Note: the PDK is modified. The flow below ran on IHP SG13G2 with a modified .lib file, in which the cells' delays, pin capacitances and power were randomly rescaled. The results are therefore not those of the original IHP SG13G2. The other PDK files (.lef, .gds, wire RC) are unchanged.

<file path="src/rtl/cpu_controller.sv">
// Instruction register, decoder and Moore sequencer for the datapath: one instruction per start,
// each phase (read A, read B, execute, write back) taking one clock.
module cpu_controller #(
    parameter logic [15:0] IR_RESET = 16'h0000
) (
    input  logic        clk,
    input  logic        reset_n,
    input  logic [15:0] in,
    input  logic        load,
    input  logic        s,
    output logic        w,
    output logic        ill,
    output logic [2:0]  readnum,
    output logic [2:0]  writenum,
    output logic [1:0]  vsel,
    output logic        write,
    output logic        loada,
    output logic        loadb,
    output logic        loadc,
    output logic        loads,
    output logic        asel,
    output logic        bsel,
    output logic [1:0]  shift,
    output logic [1:0]  ALUop,
    output logic [15:0] sximm8,
    output logic [15:0] sximm5
);

    typedef enum logic [2:0] {
        StWait   = 3'd0,
        StDecode = 3'd1,
        StGetA   = 3'd2,
        StGetB   = 3'd3,
        StExec   = 3'd4,
        StWrReg  = 3'd5,
        StWrImm  = 3'd6
    } state_e;

    state_e      state_q, state_d;
    logic [15:0] ir_q;

    logic [2:0] op3, rn, rd, rm;
    logic [1:0] op, sh;
    logic       is_mov_imm, is_mov_reg, is_alu, is_cmp, is_mvn;

    assign op3 = ir_q[15:13];
    assign op  = ir_q[12:11];
    assign rn  = ir_q[10:8];
    assign rd  = ir_q[7:5];
    assign sh  = ir_q[4:3];
    assign rm  = ir_q[2:0];

    assign is_mov_imm = (op3 == 3'b110) && (op == 2'b10);
    assign is_mov_reg = (op3 == 3'b110) && (op == 2'b00);
    assign is_alu     = (op3 == 3'b101);
    assign is_cmp     = is_alu && (op == 2'b01);
    assign is_mvn     = is_alu && (op == 2'b11);

    assign sximm8 = {{8{ir_q[7]}}, ir_q[7:0]};
    assign sximm5 = {{11{ir_q[4]}}, ir_q[4:0]};

    always_ff @(posedge clk or negedge reset_n) begin
        if (!reset_n) begin
            state_q <= StWait;
            ir_q    <= IR_RESET;
        end else begin
            state_q <= state_d;
            // IR only moves while idle so it stays stable across an instruction
            if (load && (state_q == StWait)) begin
                ir_q <= in;
            end
        end
    end

    always_comb begin
        state_d  = StWait;
        w        = 1'b0;
        ill      = 1'b0;
        readnum  = 3'b000;
        writenum = 3'b000;
        vsel     = 2'b00;
        write    = 1'b0;
        loada    = 1'b0;
        loadb    = 1'b0;
        loadc    = 1'b0;
        loads    = 1'b0;
        asel     = 1'b0;
        bsel     = 1'b0;
        shift    = 2'b00;
        ALUop    = 2'b00;

        case (state_q)
            StWait: begin
                w       = 1'b1;
                state_d = s ? StDecode : StWait;
            end
            StDecode: begin
                if (is_mov_imm) begin
                    state_d = StWrImm;
                end else if (is_mov_reg || is_mvn) begin
                    state_d = StGetB;
                end else if (is_alu) begin
                    state_d = StGetA;
                end else begin
                    ill     = 1'b1;
                    state_d = StWait;
                end
            end
            StGetA: begin
                readnum = rn;
                loada   = 1'b1;
                state_d = StGetB;
            end
            StGetB: begin
                readnum = rm;
                loadb   = 1'b1;
                state_d = StExec;
            end
            StExec: begin
                shift   = sh;
                loadc   = 1'b1;
                asel    = is_mov_reg || is_mvn;
                ALUop   = is_alu ? op : 2'b00;
                loads   = is_cmp;
                state_d = is_cmp ? StWait : StWrReg;
            end
            StWrReg: begin
                writenum = rd;
                vsel     = 2'b00;
                write    = 1'b1;
                state_d  = StWait;
            end
            StWrImm: begin
                writenum = rn;
                vsel     = 2'b10;
                write    = 1'b1;
                state_d  = StWait;
            end
            default: state_d = StWait;
        endcase
    end

endmodule

</file>
<file path="config.mk">
export PLATFORM = ihp-sg13g2
export DESIGN_NAME = cpu_controller
export DESIGN_NICKNAME = d
export VERILOG_FILES = /design/src/rtl/cpu_controller.sv
export SDC_FILE = /design/constraint.sdc
export NUM_CORES = 1
export LEC_CHECK = 0
export ABC_AREA = 1
export BUFFER_PORTS_ARGS = -buffer_cell sg13g2_buf_2
export CORE_MARGIN = 25
export CORE_UTILIZATION = 43
export CTS_BUF_LIST = sg13g2_buf_4 sg13g2_buf_8
export CTS_CLUSTER_SIZE = 7
export DETAILED_ROUTE_END_ITERATION = 16
export LIB_FILES = /design/modified/sg13g2_stdcell_typ_1p20V_25C.lib
export PLACE_DENSITY = 0.81
export RECOVER_POWER = 100
export SYNTH_ARGS = -nofsm -noshare
export SYNTH_HDL_FRONTEND = slang
export SYNTH_SLANG_ARGS = --single-unit
</file>
<file path="constraint.sdc">
create_clock -name clk -period 0.8 [get_ports clk]
set_clock_uncertainty 0.15 [all_clocks]
set_input_delay 0.16 -clock clk [delete_from_list [all_inputs] [get_ports clk]]
set_output_delay 0.16 -clock clk [all_outputs]
set_load 0.01 [all_outputs]
</file>
<file path="ihp-sg13g2_excerpts/config.mk">
# Excerpt of ihp-sg13g2/config.mk
# The design's config.mk overrides what is set with ?=.
export DONT_USE_CELLS += \
sg13g2_lgcp_1 \
sg13g2_sighold \
sg13g2_slgcp_1 \
sg13g2_dfrbp_2
export CORE_MARGIN ?= 17.5
export PLACE_DENSITY ?= 0.65
export MIN_ROUTING_LAYER    ?= Metal2
export MAX_ROUTING_LAYER    ?= Metal5
</file>
<file path="ihp-sg13g2_excerpts/tech.lef">
# Excerpt of ihp-sg13g2/lef/sg13g2_tech.lef
LAYER Metal1
  TYPE ROUTING ;
  DIRECTION HORIZONTAL ;
  PITCH 0.42 ;
  WIDTH 0.16 ;
END Metal1
LAYER Metal2
  TYPE ROUTING ;
  DIRECTION VERTICAL ;
  PITCH 0.48 ;
  WIDTH 0.20 ;
END Metal2
LAYER Metal3
  TYPE ROUTING ;
  DIRECTION HORIZONTAL ;
  PITCH 0.42 ;
  WIDTH 0.20 ;
END Metal3
LAYER Metal4
  TYPE ROUTING ;
  DIRECTION VERTICAL ;
  PITCH 0.48 ;
  WIDTH 0.20 ;
END Metal4
LAYER Metal5
  TYPE ROUTING ;
  DIRECTION HORIZONTAL ;
  PITCH 0.42 ;
  WIDTH 0.20 ;
END Metal5
# Excerpt of ihp-sg13g2/lef/sg13g2_stdcell.lef
SITE CoreSite
  CLASS CORE ;
  SIZE 0.48 BY 3.78 ;
END CoreSite
</file>
<file path="ihp-sg13g2_excerpts/setRC.tcl">
# Excerpt of ihp-sg13g2/setRC.tcl
# kohm/um and pF/um, for estimates until the routed wires are extracted.
set_layer_rc -layer Metal2 -resistance 2.53519E-03 -capacitance 1.69121E-04
set_layer_rc -layer Metal3 -resistance 1.54329E-03 -capacitance 1.82832E-04
set_layer_rc -layer Metal4 -resistance 6.31424E-04 -capacitance 1.66454E-04
set_layer_rc -layer Metal5 -resistance 6.84051E-04 -capacitance 8.57431E-05
set_wire_rc -signal -resistance 2.07259E-03 -capacitance 1.73072E-04
set_wire_rc -clock -resistance 2.48603E-03 -capacitance 1.44812E-04
</file>
<file path="ihp-sg13g2_excerpts/modified/cells.lib">
/* Modified .lib (not the original IHP SG13G2 values) */
/* An excerpt, not the whole library; the values are the modified ones that the flow read. Cells:
   for some kinds of gate, the type with the most instances after synthesis (run 1). Some cells of
   the worst setup path after layout (run 1) are included. Some of that path's arcs have their delay
   table, with only the index points near the path's slews and loads. Of an arc's conditions, only
   those that set its delay on the path are kept. Further tables are examples, with their first few
   index points only. Everything else is left out. */
/* /design/modified/sg13g2_stdcell_typ_1p20V_25C.lib (modified) */
library (sg13g2_stdcell_typ_1p20V_25C) {
  delay_model : table_lookup;
  capacitive_load_unit (1,pf);
  leakage_power_unit : "1pW";
  time_unit : "1ns";
  voltage_unit : "1V";
  nom_voltage : 1.2;
  power_lut_template (POWER_7x7ds1) {
    variable_1 : input_transition_time;
    variable_2 : total_output_net_capacitance;
  }
  lu_table_template (TIMING_DELAY_7x7ds1) {
    variable_1 : input_net_transition;
    variable_2 : total_output_net_capacitance;
  }
  power_lut_template (passive_POWER_7x1ds1) {
    variable_1 : input_transition_time;
  }
  cell (sg13g2_buf_1) {
    area : 7.2576;
    cell_leakage_power : 82.7377;
    pin (X) {
      direction : "output";
      function : "A";
      timing () {
        related_pin : "A";
        timing_sense : positive_unate;
        timing_type : combinational;
        cell_fall (TIMING_DELAY_7x7ds1) {
          index_1 ("0.0186, 0.0966, 0.174");
          index_2 ("0.001, 0.0234");
          values ( \
            "0.0505904, 0.103575", \
            "0.082062, 0.136451", \
            "0.101204, 0.156925" \
          );
        }
      }
      internal_power () {
        related_pin : "A";
        rise_power (POWER_7x7ds1) {
          index_1 ("0.0186, 0.0966");
          index_2 ("0.001, 0.0234");
          values ( \
            "0.00571442, 0.00612442", \
            "0.00544305, 0.00577911" \
          );
        }
      }
    }
    pin (A) {
      direction : "input";
      capacitance : 0.00228602;
    }
  }
  cell (sg13g2_buf_2) {
    area : 9.072;
    pin (X) {
      direction : "output";
      function : "A";
      timing () {
        related_pin : "A";
        timing_sense : positive_unate;
        timing_type : combinational;
        cell_rise (TIMING_DELAY_7x7ds1) {
          index_1 ("0.0186, 0.0966");
          index_2 ("0.001, 0.0468");
          values ( \
            "0.0538256, 0.121154", \
            "0.0897681, 0.158134" \
          );
        }
      }
    }
    pin (A) {
      direction : "input";
      capacitance : 0.00264545;
    }
  }
  cell (sg13g2_dfrbpq_1) {
    area : 48.9888;
    cell_leakage_power : 301.204;
    pin (Q) {
      direction : "output";
      function : "IQ";
    }
    pin (CLK) {
      direction : "input";
      capacitance : 0.00224344;
      internal_power () {
        rise_power (passive_POWER_7x1ds1) {
          index_1 ("0.0186, 0.0966, 0.174");
          values ( \
            "0.0112677, 0.0108737, 0.0109006" \
          );
        }
      }
    }
    pin (D) {
      direction : "input";
      capacitance : 0.00114989;
    }
    pin (RESET_B) {
      direction : "input";
      capacitance : 0.00412019;
    }
    ff (IQ,IQN) {
      clear : "RESET_B'";
      clocked_on : "CLK";
      next_state : "D";
    }
  }
  cell (sg13g2_dfrbpq_2) {
    area : 50.8032;
    pin (Q) {
      direction : "output";
      function : "IQ";
      timing () {
        related_pin : "CLK";
        timing_sense : non_unate;
        timing_type : rising_edge;
        cell_rise (TIMING_DELAY_7x7ds1) {
          index_1 ("0.0186, 0.0966");
          index_2 ("0.001, 0.0468, 0.078");
          values ( \
            "0.11891, 0.169864, 0.200791", \
            "0.14557, 0.196517, 0.227421" \
          );
        }
      }
    }
    pin (CLK) {
      direction : "input";
      capacitance : 0.00225104;
    }
    pin (D) {
      direction : "input";
      capacitance : 0.00115286;
    }
    pin (RESET_B) {
      direction : "input";
      capacitance : 0.00415588;
    }
    ff (IQ,IQN) {
      clear : "RESET_B'";
      clocked_on : "CLK";
      next_state : "D";
    }
  }
  cell (sg13g2_inv_1) {
    area : 5.4432;
    cell_leakage_power : 57.9629;
    pin (Y) {
      direction : "output";
      function : "!(A)";
    }
    pin (A) {
      direction : "input";
      capacitance : 0.0028101;
    }
  }
  cell (sg13g2_inv_4) {
    area : 10.8864;
    pin (Y) {
      direction : "output";
      function : "!(A)";
      timing () {
        related_pin : "A";
        timing_sense : negative_unate;
        timing_type : combinational;
        cell_fall (TIMING_DELAY_7x7ds1) {
          index_1 ("0.0186, 0.0966");
          index_2 ("0.001, 0.0936, 0.156");
          values ( \
            "0.0143128, 0.0634606, 0.0941098", \
            "0.0281427, 0.103556, 0.136898" \
          );
        }
      }
    }
    pin (A) {
      direction : "input";
      capacitance : 0.0109967;
    }
  }
  cell (sg13g2_mux2_2) {
    area : 19.9584;
    cell_leakage_power : 176.296;
    pin (X) {
      direction : "output";
      function : "(!S*A0)+(S*A1)";
      timing () {
        related_pin : "A0";
        timing_sense : positive_unate;
        timing_type : combinational;
        cell_rise (TIMING_DELAY_7x7ds1) {
          index_1 ("0.0186, 0.0966, 0.174");
          index_2 ("0.001, 0.0468, 0.078");
          values ( \
            "0.0639081, 0.119111, 0.150502", \
            "0.0906592, 0.14618, 0.177518", \
            "0.110093, 0.16678, 0.198108" \
          );
        }
      }
    }
    pin (A0) {
      direction : "input";
      capacitance : 0.00221766;
    }
    pin (A1) {
      direction : "input";
      capacitance : 0.00230022;
    }
    pin (S) {
      direction : "input";
      capacitance : 0.00403374;
    }
  }
  cell (sg13g2_nand2_1) {
    area : 7.2576;
    cell_leakage_power : 47.1224;
    pin (Y) {
      direction : "output";
      function : "!(A*B)";
    }
    pin (A) {
      direction : "input";
      capacitance : 0.0024819;
    }
    pin (B) {
      direction : "input";
      capacitance : 0.00256118;
    }
  }
  cell (sg13g2_nand2_2) {
    area : 10.8864;
    pin (Y) {
      direction : "output";
      function : "!(A*B)";
      timing () {
        related_pin : "A";
        timing_sense : negative_unate;
        timing_type : combinational;
        cell_fall (TIMING_DELAY_7x7ds1) {
          index_1 ("0.0966, 0.174");
          index_2 ("0.001, 0.0468, 0.078");
          values ( \
            "0.0428245, 0.149499, 0.208728", \
            "0.0532043, 0.181142, 0.244005" \
          );
        }
      }
    }
    pin (A) {
      direction : "input";
      capacitance : 0.00480879;
    }
    pin (B) {
      direction : "input";
      capacitance : 0.00491329;
    }
  }
  cell (sg13g2_nor2_1) {
    area : 7.2576;
    cell_leakage_power : 72.1434;
    pin (Y) {
      direction : "output";
      function : "!(A+B)";
    }
    pin (A) {
      direction : "input";
      capacitance : 0.0022501;
    }
    pin (B) {
      direction : "input";
      capacitance : 0.0021601;
    }
  }
  cell (sg13g2_nor3_2) {
    area : 16.3296;
    pin (Y) {
      direction : "output";
      function : "!(A+B+C)";
      timing () {
        related_pin : "B";
        timing_sense : negative_unate;
        timing_type : combinational;
        cell_rise (TIMING_DELAY_7x7ds1) {
          index_1 ("0.0186, 0.0966, 0.174");
          index_2 ("0.001, 0.0468");
          values ( \
            "0.0427004, 0.177801", \
            "0.0589008, 0.197002", \
            "0.0685113, 0.214286" \
          );
        }
      }
    }
    pin (A) {
      direction : "input";
      capacitance : 0.00426217;
    }
    pin (B) {
      direction : "input";
      capacitance : 0.00425633;
    }
    pin (C) {
      direction : "input";
      capacitance : 0.00412317;
    }
  }
  cell (sg13g2_o21ai_1) {
    area : 9.072;
    cell_leakage_power : 125.374;
    pin (Y) {
      direction : "output";
      function : "!((A1+A2)*B1)";
      timing () {
        related_pin : "B1";
        timing_sense : negative_unate;
        timing_type : combinational;
        when : "(!A1 * A2)";
        cell_rise (TIMING_DELAY_7x7ds1) {
          index_1 ("0.0186, 0.0966, 0.174");
          index_2 ("0.001, 0.0234");
          values ( \
            "0.0154647, 0.0612792", \
            "0.0294953, 0.086881", \
            "0.0368823, 0.108235" \
          );
        }
      }
      internal_power () {
        related_pin : "B1";
        rise_power (POWER_7x7ds1) {
          index_1 ("0.0186, 0.0966, 0.174");
          index_2 ("0.001, 0.0234");
          values ( \
            "0.00117378, 0.00152972", \
            "0.00106748, 0.00136613", \
            "0.00117025, 0.00126587" \
          );
        }
      }
    }
    pin (A1) {
      direction : "input";
      capacitance : 0.0028321;
    }
    pin (A2) {
      direction : "input";
      capacitance : 0.0028061;
    }
    pin (B1) {
      direction : "input";
      capacitance : 0.00269609;
    }
  }
  cell (sg13g2_tielo) {
    area : 7.2576;
    cell_leakage_power : 30.081;
    pin (L_LO) {
      direction : "output";
      function : "0";
    }
  }
}
</file>
(results with the modified .lib)
======== The excerpt's cells in the synthesized netlist (run 1) ========
cells by type
  library cell      count  area of all instances (um^2)
  buf_1             34     246.8
  dfrbpq_1          19     930.8
  o21ai_1           18     163.3
  nand2_1           18     130.6
  inv_1             16     87.1
  nor2_1            8      58.1
  mux2_2            4      79.8
  nor3_2            3      49.0
  inv_4             1      10.9
  nand2_2           1      10.9
  tielo             1      7.3
  other types (10)  25     333.8
  all cells         148    2108.3

======== Worst setup path after layout (run 1), arc by arc ========
Extracted parasitics: loads include the wires, and delays are computed at the effective capacitance, not at the whole load.
launch
  path kind ............................... register to output
  launch clock arrival .................... 0.1793 ns
arcs
  library cell  pins      edges         input wire delay (ns)  slew at the input (ns)  load capacitance (pF)  arc delay (ns)
  dfrbpq_2      CLK -> Q  rise -> rise  0.0000                 0.0377                  0.0151                 0.1411
  inv_4         A -> Y    rise -> fall  0.0001                 0.0311                  0.0194                 0.0270
  buf_1         A -> X    fall -> fall  0.0002                 0.0196                  0.0094                 0.0707
  nor3_2        B -> Y    fall -> rise  0.0002                 0.0362                  0.0298                 0.1318
  nand2_2       A -> Y    rise -> fall  0.0002                 0.1414                  0.0114                 0.0757
  o21ai_1       B1 -> Y   fall -> rise  0.0002                 0.0558                  0.0089                 0.0403
  buf_2         A -> X    rise -> rise  0.0002                 0.0725                  0.0134                 0.0970
end of the path
  data arrival time ....................... 0.7642 ns
  required time ........................... 0.4900 ns
  setup slack ............................. -0.2742 ns

(results with the modified .lib)
==> results.md, run 1 <==
* CP endpoint: writenum[1]
* CTS H-Tree Depth at 2
* Wire per inst at 31.5 um
* Max Fclk at 0.931 GHz
* Failing checks: setup timing
* CP startpoint: state_q[2]$_DFF_PN0_
* Clock edge transition at the registers on the reported setup and hold paths at 0.04 ns
* R2R Setup Slk at -0.11 ns
* CP max FO at 5
* Yosys Warn Count at 1
* R2R depth at 9
* Crit path required time at 0.49 ns
* GP Congestion at 0.553
* Number of diodes at 0
* Max clock buf depth at 2
* Measured slew at the worst slew-check pin at 0.200 ns
* RSZ-0062 raised after global routing: true
* Fin. Hold Viols at 0
* Sequential area share after synthesis at 44.1%
* Die extent in y at 120 um
* Grt Metal4 use at 0%
* Max-fanout violation count at 0
* Row cnt at 18
* LEAKAGE at 0.0747 uW
* Detail Placement HPWL at 4.49 mm
* CP Cell Sequence: inv_4 -> buf_1 -> nor3_2 -> nand2_2 -> o21ai_1 -> buf_2
* Period Utilization, post-route at 134%
* Dpl cell area at 2620 um^2
* Yosys cell types at 21
* Fin crit period at 1.07 ns
* Cell count after synthesis at 148
* Total Wirelength at 7.49 mm
* IO Port Bufs at 70
* Via count at 1305
* Status: finished, violations left
* Syn Area/Cell at 14.2 um^2
* Cell area after layout at 3670 um^2
* Cells after DPL at 200
* Hold_ws at 0.0503 ns
* Pins Over Slew Limit at 0
* Post-Layout Cell Count at 238
* Worst setup EP type: output port
* Initial DRC Count at 141
* Crit Reg-Reg Endpoint: ir_q[5]$_DFFE_PN0P_
* GRT Overall Usage at 5.86%
* Crit start category: register
* Post-DRT Antenna Nets at 0
* Crit Reg-Reg Startpoint: state_q[1]$_DFF_PN0_
* Max_cap viols at 0
* HP Class: input pin to register
* Total CTS buffers at 5
* Root Driver: buf_4
* Worst hold start: s
* CTS Sinks at 19
* Register area at 943 um^2
* Overflow after GRT at 0
* CP Data Arrival Time at 0.76 ns
* Cell area after synthesis at 2110 um^2
* FF+latch count, synth at 19
* Initial antenna violation count at 0
* Fill cells at 169
* Largest net degree at the start of global routing at 9
* CP max-delay cell: dfrbpq_2
* CP max stage delay at 0.14 ns
* Core footprint at 4700 um^2
* Via density at 5.48
* Worst-Skew Late Latency at 0.18 ns
* Worst hold path cell count at 5
* Die area at 14400 um^2
* P per Cell Area at 1640 nW/um^2
* Total power draw at 6020 uW
* Critical path type: register to output port
* TAP cells at 0
* Peak VDD IR at 8.85 mV
* Multi-input logic area at 827 um^2
* Final WS setup at -0.274 ns
* First-pass GRT wire length at 8.87 mm
* Area Growth Syn to Fin at 73.9%
* Initial Util at 44.8%
* Layout Nets at 259
* First-pass DRT Iterations at 4
* Max_slew headroom at 92.0%
* Ratio of cells with drive above 1 in the final layout at 52.1%
* I/O pin count at 73
* GR peak layer: Metal2
* Die Span X at 120 um
* CTS tree: built
* Metal2 usage at 16.2%
* # setup viols final at 53
* DRC at 0
* Vias in the first global route at 1186
* Grt Metal3 use at 8.20%
## worst min path at each step
stage | slack, ns | end
after floorplan | 0.05 | ir_q[5]$_DFFE_PN0P_
after global placement | 0.06 | ir_q[5]$_DFFE_PN0P_
final | 0.05 | state_q[0]$_DFF_PN0_
after CTS | 0.05 | state_q[0]$_DFF_PN0_
after detailed placement | 0.06 | ir_q[5]$_DFFE_PN0P_
after global routing | 0.07 | state_q[0]$_DFF_PN0_
## cells in the final DEF (no fill, tap or decap), drive strengths merged
cell type,instances
dfrbpq,19
o21ai,18
nor2,9
inv,19
nand3,1
nor2b,8
mux2,8
nor4,1
buf,108
nor3,9
dlygate4sd3,17
nand2,19
tielo,2
## cells by family (layout without fill, tap and decap cells)
group	count (synthesis)	count (layout)	share of synthesized area (%)
buffers and inverters	55	144	21.1
and+or+nand+nor	47	47	19.4
DFF	19	19	44.1
AOI/OAI and AO/OA	18	18	7.75
muxes	8	8	7.23
other	1	2	0.344
## synthesized netlist by cell type (all sizes together)
cell	n	area (um^2)
mux2	8	152
tielo	1	7.26
nor3	9	103
nor2b	8	76.2
dfrbpq	19	931
nor2	9	68.9
buf	37	339
o21ai	18	163
inv	18	105
nor4	1	10.9
nand3	1	9.07
nand2	19	142
## stage by stage
stage / utilization (%) / TNS, ns / setup slack [ns]
floorplan: - / 0 / 0.00910
global placement: 55.8 / -0.0602 / -0.0208
detailed placement: 55.8 / -0.210 / -0.0591
CTS: 68.8 / -4.20 / -0.207
global route: 78.0 / -7.20 / -0.338
finish: 78.0 / -5.15 / -0.274
## flip-flops by register name, summed over array words and instances (netlist names)
| signal | count |
|---|---|
| state_q | 3 |
| ir_q | 16 |
## critical path: cells and delay by family, from the launching register on
| family | cells | cell delay [ns] |
|---|---|---|
| simple gates | 2 | 0.21 |
| buf+inv | 3 | 0.20 |
| flops | 1 | 0.14 |
| compound gates | 1 | 0.04 |
## final cells by class
| cell class | instances | area share, % |
|---|---|---|
| timing repair buffer | 120 | 46.0 |
| sequential | 19 | 25.7 |
| tie | 2 | 0.396 |
| multi-input combinational | 73 | 22.6 |
| clock inverter | 1 | 0.148 |
| inverter | 18 | 3.17 |
| clock buffer | 5 | 1.98 |
## what timing repair did
item	in CTS	in global routing
gates resized for setup	24	49
setup buffers	14	7
endpoints found under the setup margin	34	59
pin swaps	8	7
hold endpoints to repair	19	0
hold buffers	17	0
## power breakdown
group          switching (uW)  internal (uW)
Sequential                281           1960
Clock                     203            233
Combinational            1310           2040
Total                    1790           4230
## per-layer routing
layer / vias up / wire (um)
Metal1: 628 / -
Metal2: 603 / 4210
Metal3: 74 / 2640
Metal4: 0 / 636
Metal5: - / 0
(Power assumes the default switching activity.)
==> inputs of run 2 (changes only) <==
- clock period: 0.8 -> 0.9 ns (I/O delays scaled with it)
(results with the modified .lib)
==> results.md, run 2 (synthesized netlist as in run 1, its figures left out) <==
* I/O pin count at 73 (unchanged)
* Critical path type: register to output port
* Wire per inst at 26.4 um (-16%)
* CTS Sinks at 19 (unchanged)
* Pins Over Slew Limit at 0 (unchanged)
* Initial DRC Count at 64 (-55%)
* Detail Placement HPWL at 4.53 mm (+0.79%)
* CP max-delay cell: dfrbpq_2
* Root Driver: buf_4
* Max-fanout violation count at 0 (unchanged)
* CP max stage delay at 0.15 ns (about the same)
* Max_slew headroom at 92.5% (+0.49 points)
* Via count at 1201 (-8.0%)
* Number of diodes at 0 (unchanged)
* Row cnt at 18 (unchanged)
* Max clock buf depth at 2 (unchanged)
* CP Data Arrival Time at 0.68 ns (-0.08 ns)
* GRT Overall Usage at 5.66% (-0.19 points)
* RSZ-0062 raised after global routing: true
* HP Class: input pin to register
* First-pass GRT wire length at 8.47 mm (-4.5%)
* Die area at 14400 um^2 (unchanged)
* Crit path required time at 0.57 ns (+0.08 ns)
* Max Fclk at 0.994 GHz
* Crit start category: register
* Via density at 5.07 (-7.6%)
* Final WS setup at -0.106 ns (+0.168 ns)
* Measured slew at the worst slew-check pin at 0.188 ns (-0.0124 ns)
* Post-DRT Antenna Nets at 0 (unchanged)
* Overflow after GRT at 0 (unchanged)
* Peak VDD IR at 17.6 mV (+99%)
* Crit Reg-Reg Startpoint: state_q[1]$_DFF_PN0_
* Die extent in y at 120 um (unchanged)
* Worst hold start: in[9]
* Total CTS buffers at 5 (unchanged)
* Worst setup EP type: output port
* Most frequent cells in the layout: buf_2, buf_1, o21ai_1
* Area Growth Syn to Fin at 53.2%
* Total Wirelength at 6.26 mm (-16%)
* CTS tree: built
* IO Port Bufs at 70 (unchanged)
* Initial Util at 44.8% (unchanged)
* DRC at 0 (unchanged)
* R2R depth at 6 (-3)
* Fin crit period at 1.01 ns
* Buffers and inverters on the worst path at 3 (unchanged)
* Worst hold path cell count at 2 (-3)
* CTS H-Tree Depth at 2 (unchanged)
* Layout Nets at 258 (-0.39%)
* Place WS at 0.0383 ns (+0.0975 ns)
* P per Cell Area at 1350 nW/um^2 (-18%)
* GP Congestion at 0.573 (+3.5%)
* Vias in the first global route at 1163 (-1.9%)
* R2R Setup Slk at 0.01 ns (+0.12 ns)
* Fin. Hold Viols at 0 (unchanged)
* Hold path endpoint: ir_q[9]$_DFFE_PN0P_
* First-pass DRT Iterations at 4 (unchanged)
* Sequential Power Share at 44.9% (+7.8 points)
* Max FFs per register at 16 (unchanged)
* Switching Share at 30.8% (+1.1 points)
* Failing checks: setup timing
* Gate power share at 46.4% (-9.2 points)
* Most common cell after layout, fill and taps aside: buf_2
* Top Registers: ir_q: 16 flops, state_q: 3 flops
* Core footprint at 4700 um^2 (unchanged)
* Crit Reg-Reg Endpoint: ir_q[3]$_DFFE_PN0P_
* CP Cell Sequence: buf_1 -> nor3_2 -> inv_2 -> o21ai_1 -> buf_2
* Cell area after layout at 3230 um^2 (-12%)
* # setup viols final at 19 (-64%)
* Worst-Skew Late Latency at 0.18 ns (about the same)
* LEAKAGE at 0.0770 uW (+3.1%)
* Dpl cell area at 2530 um^2 (-3.7%)
* Max_cap viols at 0 (unchanged)
* Internal at 3020 uW (-29%)
* Initial antenna violation count at 0 (unchanged)
* Net Switching at 1350 uW (-25%)
* Ratio of cells with drive above 1 in the final layout at 52.3% (+0.22 points)
* Period Utilization, post-route at 112%
* CP delay by family, top: buffers and inverters
* TAP cells at 0 (unchanged)
* Status: finished, violations left
* DRT Metal2 WL at 3.59 mm (-15%)
* Metal4 wire length at 119 um (-81%)
* Levels on crit path at 5 (-1)
* Largest reg by FF count: ir_q
* Clock group share of total power at 8.6% (+1.4 points)
* Routed Metal3 length at 2.56 mm (-3.3%)
* CP max FO at 3 (-2)
* Clock edge transition at the registers on the reported setup and hold paths at 0.04 ns (about the same)
* Largest net degree at the start of global routing at 9 (unchanged)
* Die Span X at 120 um (unchanged)
-- run 2: cell count changes in the layout (fill, tap and decap cells not counted), moves of 2 or more --
cell	previous run	this run
buf_2	41	69
dlygate4sd3_1	17	15
buf_1	30	26
buf_16	3	0
inv_2	4	7
nand2_1	5	16
inv_1	13	10
nand2_2	14	3
buf_8	29	9
-- run 2: metal layers --
metal,global-route usage (%),vias up,share of wire [%]
Metal5,0,-,0
Metal4,0,0,1.9
Metal3,8.55,31,41
Metal2,14.9,544,57
Metal1,-,626,-
-- run 2: power by group through the flow --
stage / Clock [uW] / Combinational, uW / Sequential, uW
after floorplan: 0 / 1090 / 1880
after global placement: 0 / 1580 / 1900
after detailed placement: 0 / 1610 / 1910
after CTS: 385 / 1850 / 1950
after global routing: 417 / 2190 / 2000
final: 377 / 2030 / 1960
-- run 2: final cells by class --
cell class	instances	area (um^2)
multi-input combinational	73	798
tie	2	14.5
clock inverter	1	5.44
clock buffer	5	72.6
fill	211	1470
timing repair buffer	119	1270
sequential	19	945
inverter	18	122
-- run 2: how the worst max path moves through the flow --
stage / start / end / slack (ns)
4_1_cts: state_q[0]$_DFF_PN0_ / readnum[1] / -0.1
3_3_place_gp: state_q[1]$_DFF_PN0_ / readnum[1] / 0.05
6_report: state_q[2]$_DFF_PN0_ / readnum[1] / -0.11
3_5_place_dp: state_q[1]$_DFF_PN0_ / readnum[1] / 0.04
2_1_floorplan: state_q[2]$_DFF_PN0_ / loads / 0.05
5_1_grt: state_q[2]$_DFF_PN0_ / readnum[1] / -0.17
-- run 2: metrics by stage --
| stage | power (uW) | util, % | setup TNS [ns] | instances | hold slack [ns] |
|---|---|---|---|---|---|
| after floorplan | 2970 | - | 0 | 149 | 0.0456 |
| after global placement | 3490 | 53.7 | 0 | 193 | 0.0586 |
| after detailed placement | 3520 | 53.7 | 0 | 193 | 0.0650 |
| after CTS | 4180 | 65.0 | -1.28 | 228 | 0.000954 |
| after global routing | 4610 | 68.7 | -2.37 | 237 | 0.00147 |
| final | 4370 | 68.7 | -1.47 | 237 | 0.0116 |
-- run 2: worst reg2reg max path, delay by kind of cell, from the launching register on --
family	cells	stage delay [ns]
and+or+nand+nor	3	0.21
buffers and inverters	2	0.18
DFF	1	0.15
muxes	1	0.12
-- run 2: what timing repair did --
item | CTS | global route
gates resized for setup | 30 | 15
setup buffers | 17 | 8
hold buffers | 12 | 3
endpoints found under the setup margin | 24 | 46
pin swaps | 9 | 7
hold endpoints to repair | 12 | 3
==> inputs of run 3 (changes only) <==
- CORE_UTILIZATION: 43 -> 50
- CTS_CLUSTER_SIZE: 7 -> 8
- PLACE_DENSITY: 0.81 -> 0.88
- clock period: 0.9 -> 1.2 ns (I/O delays scaled with it)
(results with the modified .lib)
==> results.md, run 3 (synthesized netlist as in run 1, its figures left out) <==
* Status: finished clean
* GP Congestion at 0.512 (-11%)
* Fin crit period at 1.13 ns
* Cell area after layout at 2470 um^2 (-24%)
* Final WS setup at 0.0658 ns (+0.172 ns)
* Initial antenna violation count at 0 (unchanged)
* Measured slew at the worst slew-check pin at 0.205 ns (+0.0168 ns)
* Max FFs per register at 16 (unchanged)
* Largest reg by FF count: ir_q
* CP max FO at 4 (+1)
* Root Driver: buf_4
* First-pass DRT Iterations at 4 (unchanged)
* Place WS at 0.247 ns (+0.209 ns)
* P per Cell Area at 1110 nW/um^2 (-18%)
* Pins Over Slew Limit at 0 (unchanged)
* Critical path type: register to output port
* Clock edge transition at the registers on the reported setup and hold paths at 0.04 ns (about the same)
* # setup viols final at 0 (-19)
* CP max-delay cell: dfrbpq_1
* First-pass GRT wire length at 7.57 mm (-11%)
* Peak VDD IR at 5.97 mV (-66%)
* Die area at 13200 um^2 (-8.3%)
* TAP cells at 0 (unchanged)
* Row cnt at 16 (-2)
* Detail Placement HPWL at 4.66 mm (+2.9%)
* Most frequent cells in the layout: buf_1, buf_2, nand2_1
* TNS Setup at 0 ns (+1.47 ns)
* CTS Sinks at 19 (unchanged)
* CP Cell Sequence: inv_1 -> nand3_1 -> nor3_1 -> buf_1
* Post-DRT Antenna Nets at 0 (unchanged)
* Area Growth Syn to Fin at 17.0%
* Die extent in y at 115 um (-4.2%)
* Cells after DPL at 190 (-1.6%)
* Most common cell after layout, fill and taps aside: buf_1
* Max Fclk at 0.882 GHz
* Layout Nets at 217 (-16%)
* CTS H-Tree Depth at 2 (unchanged)
* Wire per inst at 27.2 um (+3.0%)
* Crit start category: register
* IO Port Bufs at 70 (unchanged)
* Crit path required time at 0.81 ns (+0.24 ns)
* Vias in the first global route at 1024 (-12%)
* Overflow after GRT at 0 (unchanged)
* Number of diodes at 0 (unchanged)
* Post-CTS Setup Bufs at 0 (-17)
* Ratio of cells with drive above 1 in the final layout at 20.4% (-32 points)
* Period Utilization, post-route at 94.5%
* HP Class: input pin to register
* Via count at 1033 (-14%)
* Max-fanout violation count at 0 (unchanged)
* I/O pin count at 73 (unchanged)
* Max_slew headroom at 91.8% (-0.67 points)
* Fill cells at 240 (+14%)
* CP Data Arrival Time at 0.74 ns (+0.06 ns)
* R2R depth at 7 (+1)
* Total CTS buffers at 5 (unchanged)
* LEAKAGE at 0.0564 uW (-27%)
* Max_cap viols at 0 (unchanged)
* Die Span X at 115 um (-4.2%)
* Worst setup EP type: output port
* Total Wirelength at 5.33 mm (-15%)
* DRC at 0 (unchanged)
* CTS tree: built
* Worst hold path cell count at 3 (+1)
* CP max stage delay at 0.14 ns (about the same)
* Max clock buf depth at 2 (unchanged)
* Top Registers: ir_q: 16 flops, state_q: 3 flops
* Fin. Hold Viols at 0 (unchanged)
* Core footprint at 3890 um^2 (-17%)
* GRT Overall Usage at 5.59% (-0.076 points)
* Largest net degree at the start of global routing at 9 (unchanged)
* Post-Layout Cell Count at 196 (-17%)
* Via density at 5.27 (+4.0%)
* Worst-Skew Late Latency at 0.18 ns (about the same)
* Dpl cell area at 2490 um^2 (-1.6%)
* Initial DRC Count at 99 (+55%)
* Initial Util at 54.2% (+9.4 points)
==> run 3: cell count changes in the layout (fill, tap and decap cells not counted), moves of 6 or more <==
cell           before  now
buf_1              26   56
buf_2              69   22
buf_8               9    0
dfrbpq_1           11   17
dfrbpq_2            8    2
dlygate4sd3_1      15    0
inv_1              10   17
inv_2               7    1
==> run 3: worst paths after layout <==
kind | start | to | slack [ns]
max | state_q[1]$_DFF_PN0_ | ill | 0.07
min | in[12] | ir_q[12]$_DFFE_PN0P_ | 0.04
max reg2reg | state_q[0]$_DFF_PN0_ | ir_q[11]$_DFFE_PN0P_ | 0.15
min reg2reg | ir_q[5]$_DFFE_PN0P_ | ir_q[5]$_DFFE_PN0P_ | 0.07
max in group asynchronous | reset_n | ir_q[0]$_DFFE_PN0P_ | 0.48
min in group asynchronous | reset_n | ir_q[12]$_DFFE_PN0P_ | 0.17
==> run 3: repair_timing <==
item,4_1_cts,5_1_grt
setup endpoints to repair,0,5
gates resized for setup,0,4
hold buffers,0,0
==> run 3: critical path: cells and delay by family (launching register included) <==
kind | cells | cell delay [ns]
buffers and inverters | 2 | 0.19
and+or+nand+nor | 2 | 0.23
DFF | 1 | 0.14
==> run 3: power breakdown <==
group	internal [uW]	total, uW	switching, uW
logic	425	1030	607
clock network	155	284	128
registers	1290	1430	142
==> run 3: cell type report <==
cell class / instances / area, um^2 / share of cell area (%)
Inverter: 18 / 105 / 4.26
Sequential cell: 19 / 934 / 37.9
Clock inverter: 1 / 5.44 / 0.221
Multi-Input combinational cell: 73 / 729 / 29.6
Clock buffer: 5 / 72.6 / 2.94
Timing Repair Buffer: 78 / 606 / 24.6
Tie cell: 2 / 14.5 / 0.588
==> run 3: metal layers <==
metal	part of all wire, %	global-route usage (%)	routed length, um
Metal4	1.7	0	91
Metal2	60	15.8	3180
Metal5	0	0	0
Metal3	39	7.59	2060
==> run 3: through the flow <==
step	power (uW)	hold WS [ns]	util, %
5_1_grt	2920	0.0328	63.4
3_5_place_dp	2640	0.0610	63.9
4_1_cts	2920	0.0338	65.9
2_1_floorplan	2230	0.0456	-
3_3_place_gp	2580	0.0594	63.9
6_report	2750	0.0365	63.4
